`config.mk`:
```
export PLATFORM = asap7
export DESIGN_NAME = fork_join_sync
export DESIGN_NICKNAME = d
export VERILOG_FILES = /design/src/rtl/fork_join_pkg.sv /design/src/rtl/fork_join_delay.sv /design/src/rtl/fork_join_sync.sv
export SDC_FILE = /design/constraint.sdc
export NUM_CORES = 1
export LEC_CHECK = 0
export BUFFER_PORTS_ARGS = -buffer_cell BUFx2_ASAP7_75t_R
export CORE_AREA = 1.5 1.5 7.8 8
export CORNER = WC
export DETAILED_ROUTE_END_ITERATION = 10
export DIE_AREA = 0 0 9.3 9.5
export HOLD_SLACK_MARGIN = 15.0
export PLACE_DENSITY = 0.75
export SKIP_CTS_REPAIR_TIMING = 1
export SLEW_MARGIN = 10
export SYNTH_ARGS = -nofsm -noshare
export SYNTH_HDL_FRONTEND = slang
export SYNTH_SLANG_ARGS = --single-unit
```
`constraint.sdc`:
```
# times in ps, capacitances in fF
create_clock -name clk -period 615 [get_ports clk]
set_clock_uncertainty 15 [all_clocks]
set_input_delay 92.25 -clock clk [delete_from_list [all_inputs] [get_ports clk]]
set_output_delay 92.25 -clock clk [all_outputs]
set_load 1 [all_outputs]
```
`src/rtl/fork_join_pkg.sv`:
```
// Shared types for the fork/join synchroniser.
//   state_e     : controller states (IDLE, LAUNCH, WAIT, DELAY, DRAIN)
//   join_mode_e : join policy latched at fork acceptance
//   decode_mode : maps the raw 2-bit join_mode input onto join_mode_e
package fork_join_pkg;

  typedef enum logic [2:0] {
    ST_IDLE   = 3'd0,
    ST_LAUNCH = 3'd1,
    ST_WAIT   = 3'd2,
    ST_DELAY  = 3'd3,
    ST_DRAIN  = 3'd4
  } state_e;

  typedef enum logic [1:0] {
    JOIN_ALL  = 2'b00,
    JOIN_ANY  = 2'b01,
    JOIN_NONE = 2'b10
  } join_mode_e;

  // Encoding 11 is reserved and behaves like a full join.
  function automatic join_mode_e decode_mode(input logic [1:0] m);
    case (m)
      2'b01:   decode_mode = JOIN_ANY;
      2'b10:   decode_mode = JOIN_NONE;
      default: decode_mode = JOIN_ALL;
    endcase
  endfunction

endpackage

```
`src/rtl/fork_join_delay.sv`:
```
// Post-join delay counter.
//   clk, rst_n : clock, asynchronous active-low reset
//   load_i     : load dly_i into the counter
//   dly_i      : delay value (cycles)
//   run_i      : count down while high
//   expire_o   : high in the run cycle where the count has reached zero
module fork_join_delay #(
  parameter int DLY_W = 8
) (
  input  logic             clk,
  input  logic             rst_n,
  input  logic             load_i,
  input  logic [DLY_W-1:0] dly_i,
  input  logic             run_i,
  output logic             expire_o
);

  logic [DLY_W-1:0] cnt_q, cnt_d;

  always_comb begin
    cnt_d = cnt_q;
    if (load_i)
      cnt_d = dly_i;
    else if (run_i && (cnt_q != '0))
      cnt_d = cnt_q - {{(DLY_W-1){1'b0}}, 1'b1};
  end

  // A load value of N therefore expires in the (N+1)-th run cycle.
  assign expire_o = run_i && !load_i && (cnt_q == '0);

  always_ff @(posedge clk or negedge rst_n) begin
    if (!rst_n) cnt_q <= '0;
    else        cnt_q <= cnt_d;
  end

endmodule

```
`src/rtl/fork_join_sync.sv`:
```
// Fork/join synchroniser: launches NPROC workers, waits on the selected join
// policy, then emits a continuation event after a programmable delay.
//   clk, rst_n : clock, asynchronous active-low reset
//   fork_req   : launch request (level, honoured only in IDLE)
//   join_mode  : 00 all, 01 any, 10 none, 11 as 00
//   delay      : cycles from join_done to cont_evt minus one
//   fork_ack   : pulse, request accepted
//   proc_start : pulse on all worker bits together
//   proc_done  : worker completion pulses
//   join_done  : pulse, join condition met
//   cont_evt   : pulse, continuation event
//   busy       : state != IDLE
module fork_join_sync
  import fork_join_pkg::*;
#(
  parameter int NPROC = 2,
  parameter int DLY_W = 8
) (
  input  logic             clk,
  input  logic             rst_n,
  input  logic             fork_req,
  input  logic [1:0]       join_mode,
  input  logic [DLY_W-1:0] delay,
  output logic             fork_ack,
  output logic [NPROC-1:0] proc_start,
  input  logic [NPROC-1:0] proc_done,
  output logic             join_done,
  output logic             cont_evt,
  output logic             busy
);

  state_e           state_q, state_d;
  join_mode_e       mode_q, mode_d;
  logic [DLY_W-1:0] dly_q, dly_d;
  logic [NPROC-1:0] pend_q, pend_d;
  logic             join_done_q, join_done_d;
  logic             cont_evt_q, cont_evt_d;

  logic [NPROC-1:0] cleared, pend_after;
  logic             dly_load, dly_expire;

  assign cleared    = pend_q & proc_done;
  assign pend_after = pend_q & ~proc_done;

  always_comb begin
    state_d     = state_q;
    mode_d      = mode_q;
    dly_d       = dly_q;
    pend_d      = pend_q;
    join_done_d = 1'b0;
    cont_evt_d  = 1'b0;
    dly_load    = 1'b0;
    case (state_q)
      ST_IDLE: begin
        if (fork_req) begin
          mode_d  = decode_mode(join_mode);
          dly_d   = delay;
          state_d = ST_LAUNCH;
        end
      end
      // proc_done is deliberately not looked at here: workers only start now.
      ST_LAUNCH: begin
        pend_d = '1;
        if (mode_q == JOIN_NONE) begin
          join_done_d = 1'b1;
          dly_load    = 1'b1;
          state_d     = ST_DELAY;
        end else begin
          state_d = ST_WAIT;
        end
      end
      ST_WAIT: begin
        pend_d = pend_after;
        if ((mode_q == JOIN_ANY) ? (|cleared) : (pend_after == '0)) begin
          join_done_d = 1'b1;
          dly_load    = 1'b1;
          state_d     = ST_DELAY;
        end
      end
      ST_DELAY: begin
        pend_d = pend_after;
        if (dly_expire) begin
          cont_evt_d = 1'b1;
          state_d    = ST_DRAIN;
        end
      end
      ST_DRAIN: begin
        pend_d = pend_after;
        if (pend_after == '0) state_d = ST_IDLE;
      end
      default: state_d = ST_IDLE;
    endcase
  end

  always_ff @(posedge clk or negedge rst_n) begin
    if (!rst_n) begin
      state_q     <= ST_IDLE;
      mode_q      <= JOIN_ALL;
      dly_q       <= '0;
      pend_q      <= '0;
      join_done_q <= 1'b0;
      cont_evt_q  <= 1'b0;
    end else begin
      state_q     <= state_d;
      mode_q      <= mode_d;
      dly_q       <= dly_d;
      pend_q      <= pend_d;
      join_done_q <= join_done_d;
      cont_evt_q  <= cont_evt_d;
    end
  end

  fork_join_delay #(.DLY_W(DLY_W)) u_delay (
    .clk      (clk),
    .rst_n    (rst_n),
    .load_i   (dly_load),
    .dly_i    (dly_q),
    .run_i    (state_q == ST_DELAY),
    .expire_o (dly_expire)
  );

  assign fork_ack   = (state_q == ST_LAUNCH);
  assign proc_start = {NPROC{state_q == ST_LAUNCH}};
  assign join_done  = join_done_q;
  assign cont_evt   = cont_evt_q;
  assign busy       = (state_q != ST_IDLE);

endmodule

```
`asap7_excerpts/config.mk`:
```
# From asap7/config.mk (excerpt)
# A value set with ?= is a default, which the design's own settings replace.
export DONT_USE_CELLS          = *x1p*_ASAP7* *xp*_ASAP7*
export DONT_USE_CELLS          += SDF* ICG*
export IO_PLACER_H             ?= M4
export IO_PLACER_V             ?= M5
export MIN_ROUTING_LAYER       ?= M2
export MIN_CLK_ROUTING_LAYER   ?= M4
export MAX_ROUTING_LAYER       ?= M7
```
`asap7_excerpts/tech.lef`:
```
# From asap7/lef/asap7_tech_1x_201209.lef (excerpt)
LAYER M2
  TYPE ROUTING ;
  DIRECTION HORIZONTAL ;
  WIDTH 0.018 ;
  PITCH 0.045 0.036 ;
END M2
LAYER M3
  TYPE ROUTING ;
  DIRECTION VERTICAL ;
  PITCH 0.036 ;
  WIDTH 0.018 ;
END M3
LAYER M4
  TYPE ROUTING ;
  DIRECTION HORIZONTAL ;
  PITCH 0.048 ;
  WIDTH 0.024 ;
END M4
LAYER M5
  TYPE ROUTING ;
  DIRECTION VERTICAL ;
  PITCH 0.048 ;
  WIDTH 0.024 ;
END M5
LAYER M6
  TYPE ROUTING ;
  DIRECTION HORIZONTAL ;
  PITCH 0.064 ;
  WIDTH 0.032 ;
END M6
LAYER M7
  TYPE ROUTING ;
  DIRECTION VERTICAL ;
  PITCH 0.064 ;
  WIDTH 0.032 ;
  TYPE ROUTING ;
  DIRECTION VERTICAL ;
END M7
# From asap7/lef/asap7sc7p5t_28_R_1x_220121a.lef (excerpt)
SITE asap7sc7p5t
  CLASS CORE ;
  SIZE 0.054 BY 0.270 ;
END asap7sc7p5t
```
`asap7_excerpts/setRC.tcl`:
```
# From asap7/setRC.tcl (excerpt)
# Resistance in kohm and capacitance in fF, per um of wire. Final timing uses extracted values instead.
set_layer_rc -layer M2 -resistance 4.62311E-02 -capacitance 1.84542E-01
set_layer_rc -layer M3 -resistance 3.63251E-02 -capacitance 1.53955E-01
set_layer_rc -layer M4 -resistance 2.03083E-02 -capacitance 1.89434E-01
set_layer_rc -layer M5 -resistance 1.93005E-02 -capacitance 1.71593E-01
set_layer_rc -layer M6 -resistance 1.18619E-02 -capacitance 1.76146E-01
set_layer_rc -layer M7 -resistance 1.25311E-02 -capacitance 1.47030E-01
set_wire_rc -signal -resistance 3.23151E-02 -capacitance 1.73323E-01
set_wire_rc -clock -resistance 5.13971E-02 -capacitance 1.44549E-01
```
`asap7_excerpts/cells.lib`:
```
/* Excerpt of the cell library that the flow read, with its values unchanged. It holds, for a
   selection of cell families, the type with the most instances after synthesis. Some cells of the
   worst setup path after synthesis are included. Delay tables are given for some arcs of that path,
   cut to the rows and columns near its slews and loads. Of an arc's conditions, only those that set
   its delay on the path are kept. Further tables are examples, with their first few index points
   only. Units and nominal conditions, the same in each file, are given once. Other cells,
   attributes and tables are omitted. */
/* asap7/lib/NLDM/asap7sc7p5t_AO_RVT_SS_nldm_211120.lib.gz */
library (asap7sc7p5t_AO_RVT_SS_nldm_211120) {
  delay_model : table_lookup;
  capacitive_load_unit (1,ff);
  leakage_power_unit : "1pW";
  time_unit : "1ps";
  voltage_unit : "1V";
  nom_temperature : 100;
  nom_voltage : 0.63;
  operating_conditions (PVT_0P63V_100C) {
    process : 1;
    temperature : 100;
    voltage : 0.63;
  }
  cell (AO21x1_ASAP7_75t_R) {
    area : 0.08748;
    leakage_power () {
      value : 1595.57;
    }
    pin (Y) {
      direction : output;
      function : "(A1 * A2) + (B)";
    }
    pin (A1) {
      direction : input;
      capacitance : 0.514506;
    }
    pin (A2) {
      direction : input;
      capacitance : 0.528252;
    }
    pin (B) {
      direction : input;
      capacitance : 0.529141;
    }
  }
}
/* asap7/lib/NLDM/asap7sc7p5t_INVBUF_RVT_SS_nldm_220122.lib.gz */
library (asap7sc7p5t_INVBUF_RVT_SS_nldm_211120) {
  cell (INVx1_ASAP7_75t_R) {
    area : 0.04374;
    leakage_power () {
      value : 707.158;
    }
    pin (Y) {
      direction : output;
      function : "!A";
    }
    pin (A) {
      direction : input;
      capacitance : 0.578766;
    }
  }
}
/* asap7/lib/NLDM/asap7sc7p5t_OA_RVT_SS_nldm_211120.lib.gz */
library (asap7sc7p5t_OA_RVT_SS_nldm_211120) {
  lu_table_template (delay_template_7x7_x1) {
    variable_1 : input_net_transition;
    variable_2 : total_output_net_capacitance;
  }
  cell (OA211x2_ASAP7_75t_R) {
    area : 0.11664;
    pin (Y) {
      direction : output;
      function : "(A1 * B * C) + (A2 * B * C)";
      timing () {
        related_pin : "C";
        timing_sense : positive_unate;
        timing_type : combinational;
        when : "(A1 * A2 * B)";
        cell_fall (delay_template_7x7_x1) {
          index_1 ("10, 20, 40");
          index_2 ("1.44, 2.88");
          values ( \
            "56.8892, 63.1709", \
            "60.2558, 66.5479", \
            "67.6786, 73.9354" \
          );
        }
      }
    }
    pin (A1) {
      direction : input;
      capacitance : 0.452518;
    }
    pin (A2) {
      direction : input;
      capacitance : 0.481403;
    }
    pin (B) {
      direction : input;
      capacitance : 0.364942;
    }
    pin (C) {
      direction : input;
      capacitance : 0.375156;
    }
  }
  cell (OA21x2_ASAP7_75t_R) {
    area : 0.10206;
    leakage_power () {
      value : 2495.68;
    }
    pin (Y) {
      direction : output;
      function : "(A1 * B) + (A2 * B)";
    }
    pin (A1) {
      direction : input;
      capacitance : 0.513005;
    }
    pin (A2) {
      direction : input;
      capacitance : 0.542924;
    }
    pin (B) {
      direction : input;
      capacitance : 0.531608;
    }
  }
}
/* asap7/lib/NLDM/asap7sc7p5t_SEQ_RVT_SS_nldm_220123.lib */
library (asap7sc7p5t_SEQ_RVT_SS_nldm_220123) {
  lu_table_template (delay_template_7x7) {
    variable_1 : input_net_transition;
    variable_2 : total_output_net_capacitance;
  }
  power_lut_template (passive_power_template_7x1) {
    variable_1 : input_transition_time;
  }
  cell (DFFASRHQNx1_ASAP7_75t_R) {
    area : 0.37908;
    leakage_power () {
      value : 4004.39;
    }
    pin (QN) {
      direction : output;
      function : "IQN";
      timing () {
        related_pin : "CLK";
        timing_sense : non_unate;
        timing_type : rising_edge;
        cell_rise (delay_template_7x7) {
          index_1 ("5, 10, 20");
          index_2 ("1.44, 2.88, 5.76, 11.52");
          values ( \
            "83.5419, 97.0244, 119.339, 158.132", \
            "85.3986, 98.8772, 121.191, 159.987", \
            "89.1247, 102.605, 124.919, 163.711" \
          );
        }
      }
    }
    pin (CLK) {
      direction : input;
      capacitance : 0.433982;
      internal_power () {
        when : "(!D * !RESETN * !SETN * !QN)";
        rise_power (passive_power_template_7x1) {
          index_1 ("5, 10, 20");
          values ( \
            "0.212268, 0.210696, 0.208206" \
          );
        }
      }
    }
    pin (D) {
      direction : input;
      capacitance : 0.527811;
    }
    pin (RESETN) {
      direction : input;
      capacitance : 0.704025;
    }
    pin (SETN) {
      direction : input;
      capacitance : 1.02641;
    }
    ff (IQN,IQNN) {
      clear : "!SETN";
      clocked_on : "CLK";
      next_state : "!D";
      preset : "!RESETN";
    }
  }
}
/* asap7/lib/NLDM/asap7sc7p5t_SIMPLE_RVT_SS_nldm_211120.lib.gz */
library (asap7sc7p5t_SIMPLE_RVT_SS_nldm_211120) {
  lu_table_template (delay_template_7x7_x1) {
    variable_1 : input_net_transition;
    variable_2 : total_output_net_capacitance;
  }
  cell (AND2x2_ASAP7_75t_R) {
    area : 0.08748;
    pin (Y) {
      direction : output;
      function : "(A * B)";
      timing () {
        related_pin : "A";
        timing_sense : positive_unate;
        timing_type : combinational;
        cell_fall (delay_template_7x7_x1) {
          index_1 ("20, 40, 80, 160");
          index_2 ("1.44, 2.88, 5.76");
          values ( \
            "34.9035, 39.6551, 47.6741", \
            "42.3114, 47.0452, 55.0957", \
            "54.4402, 59.4088, 67.629", \
            "70.7507, 76.2048, 84.874" \
          );
        }
      }
    }
    pin (A) {
      direction : input;
      capacitance : 0.447496;
    }
    pin (B) {
      direction : input;
      capacitance : 0.490388;
    }
  }
  cell (AND3x1_ASAP7_75t_R) {
    area : 0.08748;
    leakage_power () {
      value : 1507.8;
    }
    pin (Y) {
      direction : output;
      function : "(A * B * C)";
    }
    pin (A) {
      direction : input;
      capacitance : 0.548668;
    }
    pin (B) {
      direction : input;
      capacitance : 0.511133;
    }
    pin (C) {
      direction : input;
      capacitance : 0.510343;
    }
  }
  cell (OR4x1_ASAP7_75t_R) {
    area : 0.10206;
    pin (Y) {
      direction : output;
      function : "(A) + (B) + (C) + (D)";
      timing () {
        related_pin : "B";
        timing_sense : positive_unate;
        timing_type : combinational;
        cell_fall (delay_template_7x7_x1) {
          index_1 ("10, 20");
          index_2 ("0.72, 1.44, 2.88");
          values ( \
            "54.46, 60.7786, 70.8689", \
            "56.2461, 62.5703, 72.6589" \
          );
        }
      }
    }
    pin (A) {
      direction : input;
      capacitance : 0.553988;
    }
    pin (B) {
      direction : input;
      capacitance : 0.50988;
    }
    pin (C) {
      direction : input;
      capacitance : 0.505853;
    }
    pin (D) {
      direction : input;
      capacitance : 0.524946;
    }
  }
}
```
# After elaboration in Yosys (flattened, before gate mapping)
# Cells that the tools add are included.
dict set report classes {
  addsub 1
  n_eq_ne 12
  n_mux 16
  bitwise 3
  n_reduce_logical 15
}
# operator count
set ops {}
lappend ops {{$mux 8} 2}
lappend ops {{$pmux 3 s5} 1}
lappend ops {{$mux 3} 4}
lappend ops {{$logic_not 8->1} 1}
lappend ops {{$ne 2x2->1 const B} 4}
lappend ops {{$pmux 2 s2} 2}
lappend ops {{$reduce_bool 8->1} 1}
lappend ops {{$sub 8x1->8 const B} 1}
lappend ops {{$eq 3x2->1 const B} 2}
lappend ops {{$mux 1} 6}
lappend ops {{$and 2x2->2} 2}
lappend ops {{$eq 2x1->1 const B} 2}
lappend ops {{$eq 2x2->1 const B} 2}
lappend ops {{$reduce_and 4->1} 1}
lappend ops {{$reduce_bool 2->1} 2}
lappend ops {{$eq 3x1->1 const B} 1}
lappend ops {{$eq 3x3->1 const B} 1}
lappend ops {{$logic_and 1x1->1} 3}
lappend ops {{$logic_not 3->1} 1}
lappend ops {{$reduce_bool 3->1} 1}
lappend ops {{$reduce_or 3->1} 1}
lappend ops {{$logic_not 2->1} 1}
lappend ops {{$not 2->2} 1}
lappend ops {{$pmux 1 s2} 1}
lappend ops {{3 further kinds} 3}
dict set report totals {
  ff_bits 25
  input_bits 15
  out_inout_bits 6
  word_cells 54
}

# Longest topological paths before layout
dict set report logic_depth {
  depth_word 11
  depth_mapped 6
}

# Hierarchy
# From an unflattened synthesis, not the netlist that was laid out.
dict set report unflattened {
  hier_cells 148
  area_unflattened_um2 20.995
}
# module instances cells_per_inst area_each_um2 seq_area_each_um2
set modules_own_cells {}
lappend modules_own_cells {fork_join_sync 1 96 13.093 6.444}
lappend modules_own_cells {fork_join_delay 1 52 7.902 3.033}

# Least setup slack after synthesis
# Ideal clock, no wire load.
dict set report synth_timing {
  path_type {register to register}
  startpoint {reg state_q[1]}
  endpoint {reg u_delay.cnt_q[7]}
  setup_ps 38.7
  arrival_ps 353.7
  required_time_ps 561.3
  slack_ps 207.6
  path_stages_with_launch 7
  path_buffers 1
  period_less_slack_ps 407.4
  path_cell_list {DFFASRHQNx1 > INVx1 > AND2x2 > OA211x2 > BUFx6f > OR4x1 > OAI21x1}
}
dict set report synth_via {
  elab_chain_len 3
  elab_cells_between_ends 7
  classes_between {eq/ne: 3; mux: 2; reduce/logical: 2}
}
# item line_no
set synth_lines {}
lappend synth_lines {{from (decl)} fork_join_sync.sv:32} ;# state_e state_q, state_d;
lappend synth_lines {{from (signal assigned)} fork_join_sync.sv:104} ;# state_q <= state_d;
lappend synth_lines {{$eq 3x2->1, or another cell as far along} fork_join_sync.sv:53} ;# case (state_q)
lappend synth_lines {{$pmux 1 s2 / $logic_and 1x1->1 (equally long branches)} {fork_join_sync.sv:53, fork_join_delay.sv:24}}
lappend synth_lines {{$mux 8 / $reduce_bool 2->1 (equally long branches)} -}
lappend synth_lines {{to (signal assigned)} fork_join_delay.sv:33} ;# else cnt_q <= cnt_d;
lappend synth_lines {{to (decl)} fork_join_delay.sv:18} ;# logic [DLY_W-1:0] cnt_q, cnt_d;
# Parallel ways exist; a longest one is shown, timed or not.
# A chain may end at the register's enable or synchronous reset.

# Final worst setup path
dict set report layout_timing {
  startpoint {reg state_q[2]}
  endpoint {out busy}
}
dict set report layout_via {
  elab_chain_len 1
}
# item line_no
set layout_lines {}
lappend layout_lines {{$reduce_bool 3->1} fork_join_sync.sv:126} ;# assign busy = (state_q != ST_IDLE);
lappend layout_lines {{to (decl)} fork_join_sync.sv:29} ;# output logic busy
# No other way between the ends.

# The excerpt's cells in the synthesized netlist
# lib_cell count total_area_um2
set synth_cell_usage {}
lappend synth_cell_usage {DFFASRHQNx1 25 9.477}
lappend synth_cell_usage {INVx1 17 0.744}
lappend synth_cell_usage {AO21x1 12 1.050}
lappend synth_cell_usage {OA21x2 11 1.123}
lappend synth_cell_usage {AND3x1 11 0.962}
lappend synth_cell_usage {AND2x2 6 0.525}
lappend synth_cell_usage {OA211x2 2 0.233}
lappend synth_cell_usage {OR4x1 1 0.102}
lappend synth_cell_usage {{types not in the excerpt (22)} 54 6.313}
lappend synth_cell_usage {{all cells} 139 20.529}

# Worst setup path after synthesis, arc by arc
# Ideal clock, no wire load.
dict set report synth_launch {
  path_type {register to register}
  launch_clk_at_ps 0.0
}
# lib_cell pins edges input_transition_ps fanout output_load_fF arc_delay_ps
set synth_path_arcs {}
lappend synth_path_arcs {DFFASRHQNx1 CLK->QN rise->rise 0.0 7 4.43 107.1}
lappend synth_path_arcs {INVx1 A->Y rise->fall 82.9 4 2.70 43.2}
lappend synth_path_arcs {AND2x2 A->Y fall->fall 46.3 1 0.37 40.7}
lappend synth_path_arcs {OA211x2 C->Y fall->fall 11.2 1 1.12 55.9}
lappend synth_path_arcs {BUFx6f A->Y fall->fall 22.9 9 5.91 33.3}
lappend synth_path_arcs {OR4x1 B->Y fall->fall 17.4 1 1.17 59.7}
lappend synth_path_arcs {OAI21x1 B->Y fall->rise 27.5 1 0.53 13.8}
dict set report synth_capture {
  arrival_ps 353.7
  required_time_ps 561.3
  slack_ps 207.6
}

==> reports/metrics.yaml <==
crit_fanout: 11
max_freq_mhz: 2190
crit_type: "register to output pin"
ys_seq_area_frac: 0.462
path_clk_slew_ps: 69
root_buffer: "BUFx2"
ant_nets: 0
tightest_slew_ps: 167
synth-adder-area-share: 0
insertion_delay_ps: 75
avgSynthCellArea_sq_um: 0.148
relSlewSlack: 0.478
globalplace.congestion: 0.488
rsz0062_at_grt: "no"
end_kind: "output pin"
drc: 0
busiest_layer: "M3"
layout_common_cells: "30 x BUFx2, 25 x DFFASRHQNx1, 25 x TIEHIx1"
htreeDepth: 1
min_period_over_period: 0.744
drive_gt1_frac: 0.348
power_per_cell_area_nw_per_um2: 7900
syn_inst: 139
setup_viol_count_final: 0
maxSlewViolCount: 0
cp.arrival_ps: 350
grt_max_degree: 26
rr_worst_depth: 5
synth-xor-area-share: 0.0547
dp_hpwl_um: 259
min_path_type: "input pin to async pin"
coreArea_sq_um: 38.9
grt_pass1_wl_um: 562
peakVddDrop_uv: 2240
hold_violations: 0
die-area_sq_um: 88.4
wl_um: 342
maxCapViolations: 0
stdcell_area_sq_um: 24.6
rows: 23
use_m4: 0.0178
leakage_nw: 219
fp.dieH_um: 9.50
postSynth.asyncResetShare: 1.00
routed_via_density: 6.05
start_util: 0.528
tns_ps: 0
post_drt_wl_per_cell_um: 1.47
fin_nets: 203
ctsLongestPathBuffers: 2
yosys_warnings: 1
grt_overflow: 0
grt_util_m3: 0.103
grt_pass1_vias: 1259
area_growth_pct: 20.0
io_pins: 21
tritoncts: "done"
synth-compound-area-share: 0.222
dpl-instance-area_sq_um: 23.7
worstPathRequired_ps: 508
portBuffers: 20
grtUsagem2: 0.101
status: "finished clean"
yosysUniqueCellTypes: 30
die_w_um: 9.30
numClockSinks: 25
synthSimpleGateAreaFrac: 0.190
ys.flop_type: "DFFASRHQNx1"
final_common_cell: "BUFx2"
netlist_area_sq_um: 20.5
numCtsBuffers: 3
synth_comb_area_leader: "compound AO/OA/AOI/OAI gates"
drt_iter0_markers: 14
yosys_register_bits: 25
layout_min_cycle_time_ps: 458
track_usage: 0.0485
diodes: 0
first_pass_iters: 2
setup.worst_path.start_class: "register"
vias: 1410
cell usage after synthesis, drive strengths merged, types with 2 or more instances:
| cell type | count | area (sq um) |
|---|---|---|
| AND2 | 7 | 0.671 |
| AND3 | 12 | 1.17 |
| AND4 | 3 | 0.306 |
| AO21 | 12 | 1.05 |
| AO222 | 2 | 0.350 |
| AOI21 | 7 | 0.816 |
| BUF | 7 | 0.685 |
| DFFASRHQN | 25 | 9.48 |
| INV | 17 | 0.744 |
| NAND2 | 7 | 0.612 |
| NOR2 | 8 | 0.758 |
| OA21 | 11 | 1.12 |
| OA211 | 2 | 0.233 |
| OAI21 | 3 | 0.350 |
| XOR2 | 6 | 0.962 |
metrics by stage:
stage / setup WS (ps) / cells / power [mW] / hold WS (ps) / utilization
final: 157 / 233 / 0.195 / 17.2 / 0.633
after global routing: 142 / 233 / 0.202 / 18.8 / 0.633
after CTS: 157 / 226 / 0.194 / 18.7 / 0.620
after detailed placement: 179 / 222 / 0.174 / 67.7 / 0.609
after global placement: 187 / 222 / 0.172 / 68.4 / 0.609
after floorplan: 208 / 163 / 0.164 / 49.0 / -
per-layer routing:
layer | routed length, um | share of wire
M5 | 12 | 0.035
M4 | 27 | 0.079
M3 | 177 | 0.52
M7 | 0 | 0
M6 | 0 | 0
M2 | 125 | 0.37
where the power goes:
part	internal (mW)	switching, mW	total, mW
Combinational	0.0530	0.0422	0.0954
Sequential	0.0620	0.0166	0.0786
Clock	0.00931	0.0113	0.0206
logic make-up (layout without fill, tap and decap cells):
group,after synthesis,count (layout)
AOI/OAI and AO/OA,41,41
DFF,25,25
buffers and inverters,24,48
other,1,25
and+or+nand+nor,41,41
xor gates and xnor gates,7,7
final cells by class:
class | instances | area [sq um]
Tap cell | 46 | 1.34
Clock buffer | 4 | 0.423
Tie cell | 25 | 1.09
Timing Repair Buffer | 27 | 1.97
Fill cell | 203 | 14.3
Inverter | 17 | 0.744
Sequential cell | 25 | 9.48
Multi-Input combinational cell | 89 | 9.58
flip-flops by register name (all words and copies together) (netlist names):
register       flops
pend_q             2
mode_q             2
u_delay.cnt_q      8
state_q            3
dly_q              8
join_done          1
cont_evt           1
worst max-delay path, stage by stage, from the launching register on:
cell,delay (ps)
DFFASRHQNx1,150
AND3x1,76
INVx1,20
BUFx2,32
path summary, 6_finish.rpt:
path	start	end	slack (ps)
setup / recovery	state_q[2]	busy	157
hold / removal	rst_n	dly_q[2]	17
setup reg to reg	state_q[2]	u_delay.cnt_q[7]	172
hold reg to reg	mode_q[1]	mode_q[1]	65
max in group asynchronous	rst_n	state_q[1]	523
min in group clk	join_mode[0]	mode_q[1]	23
No activity file was read; power rests on OpenSTA's default activity.
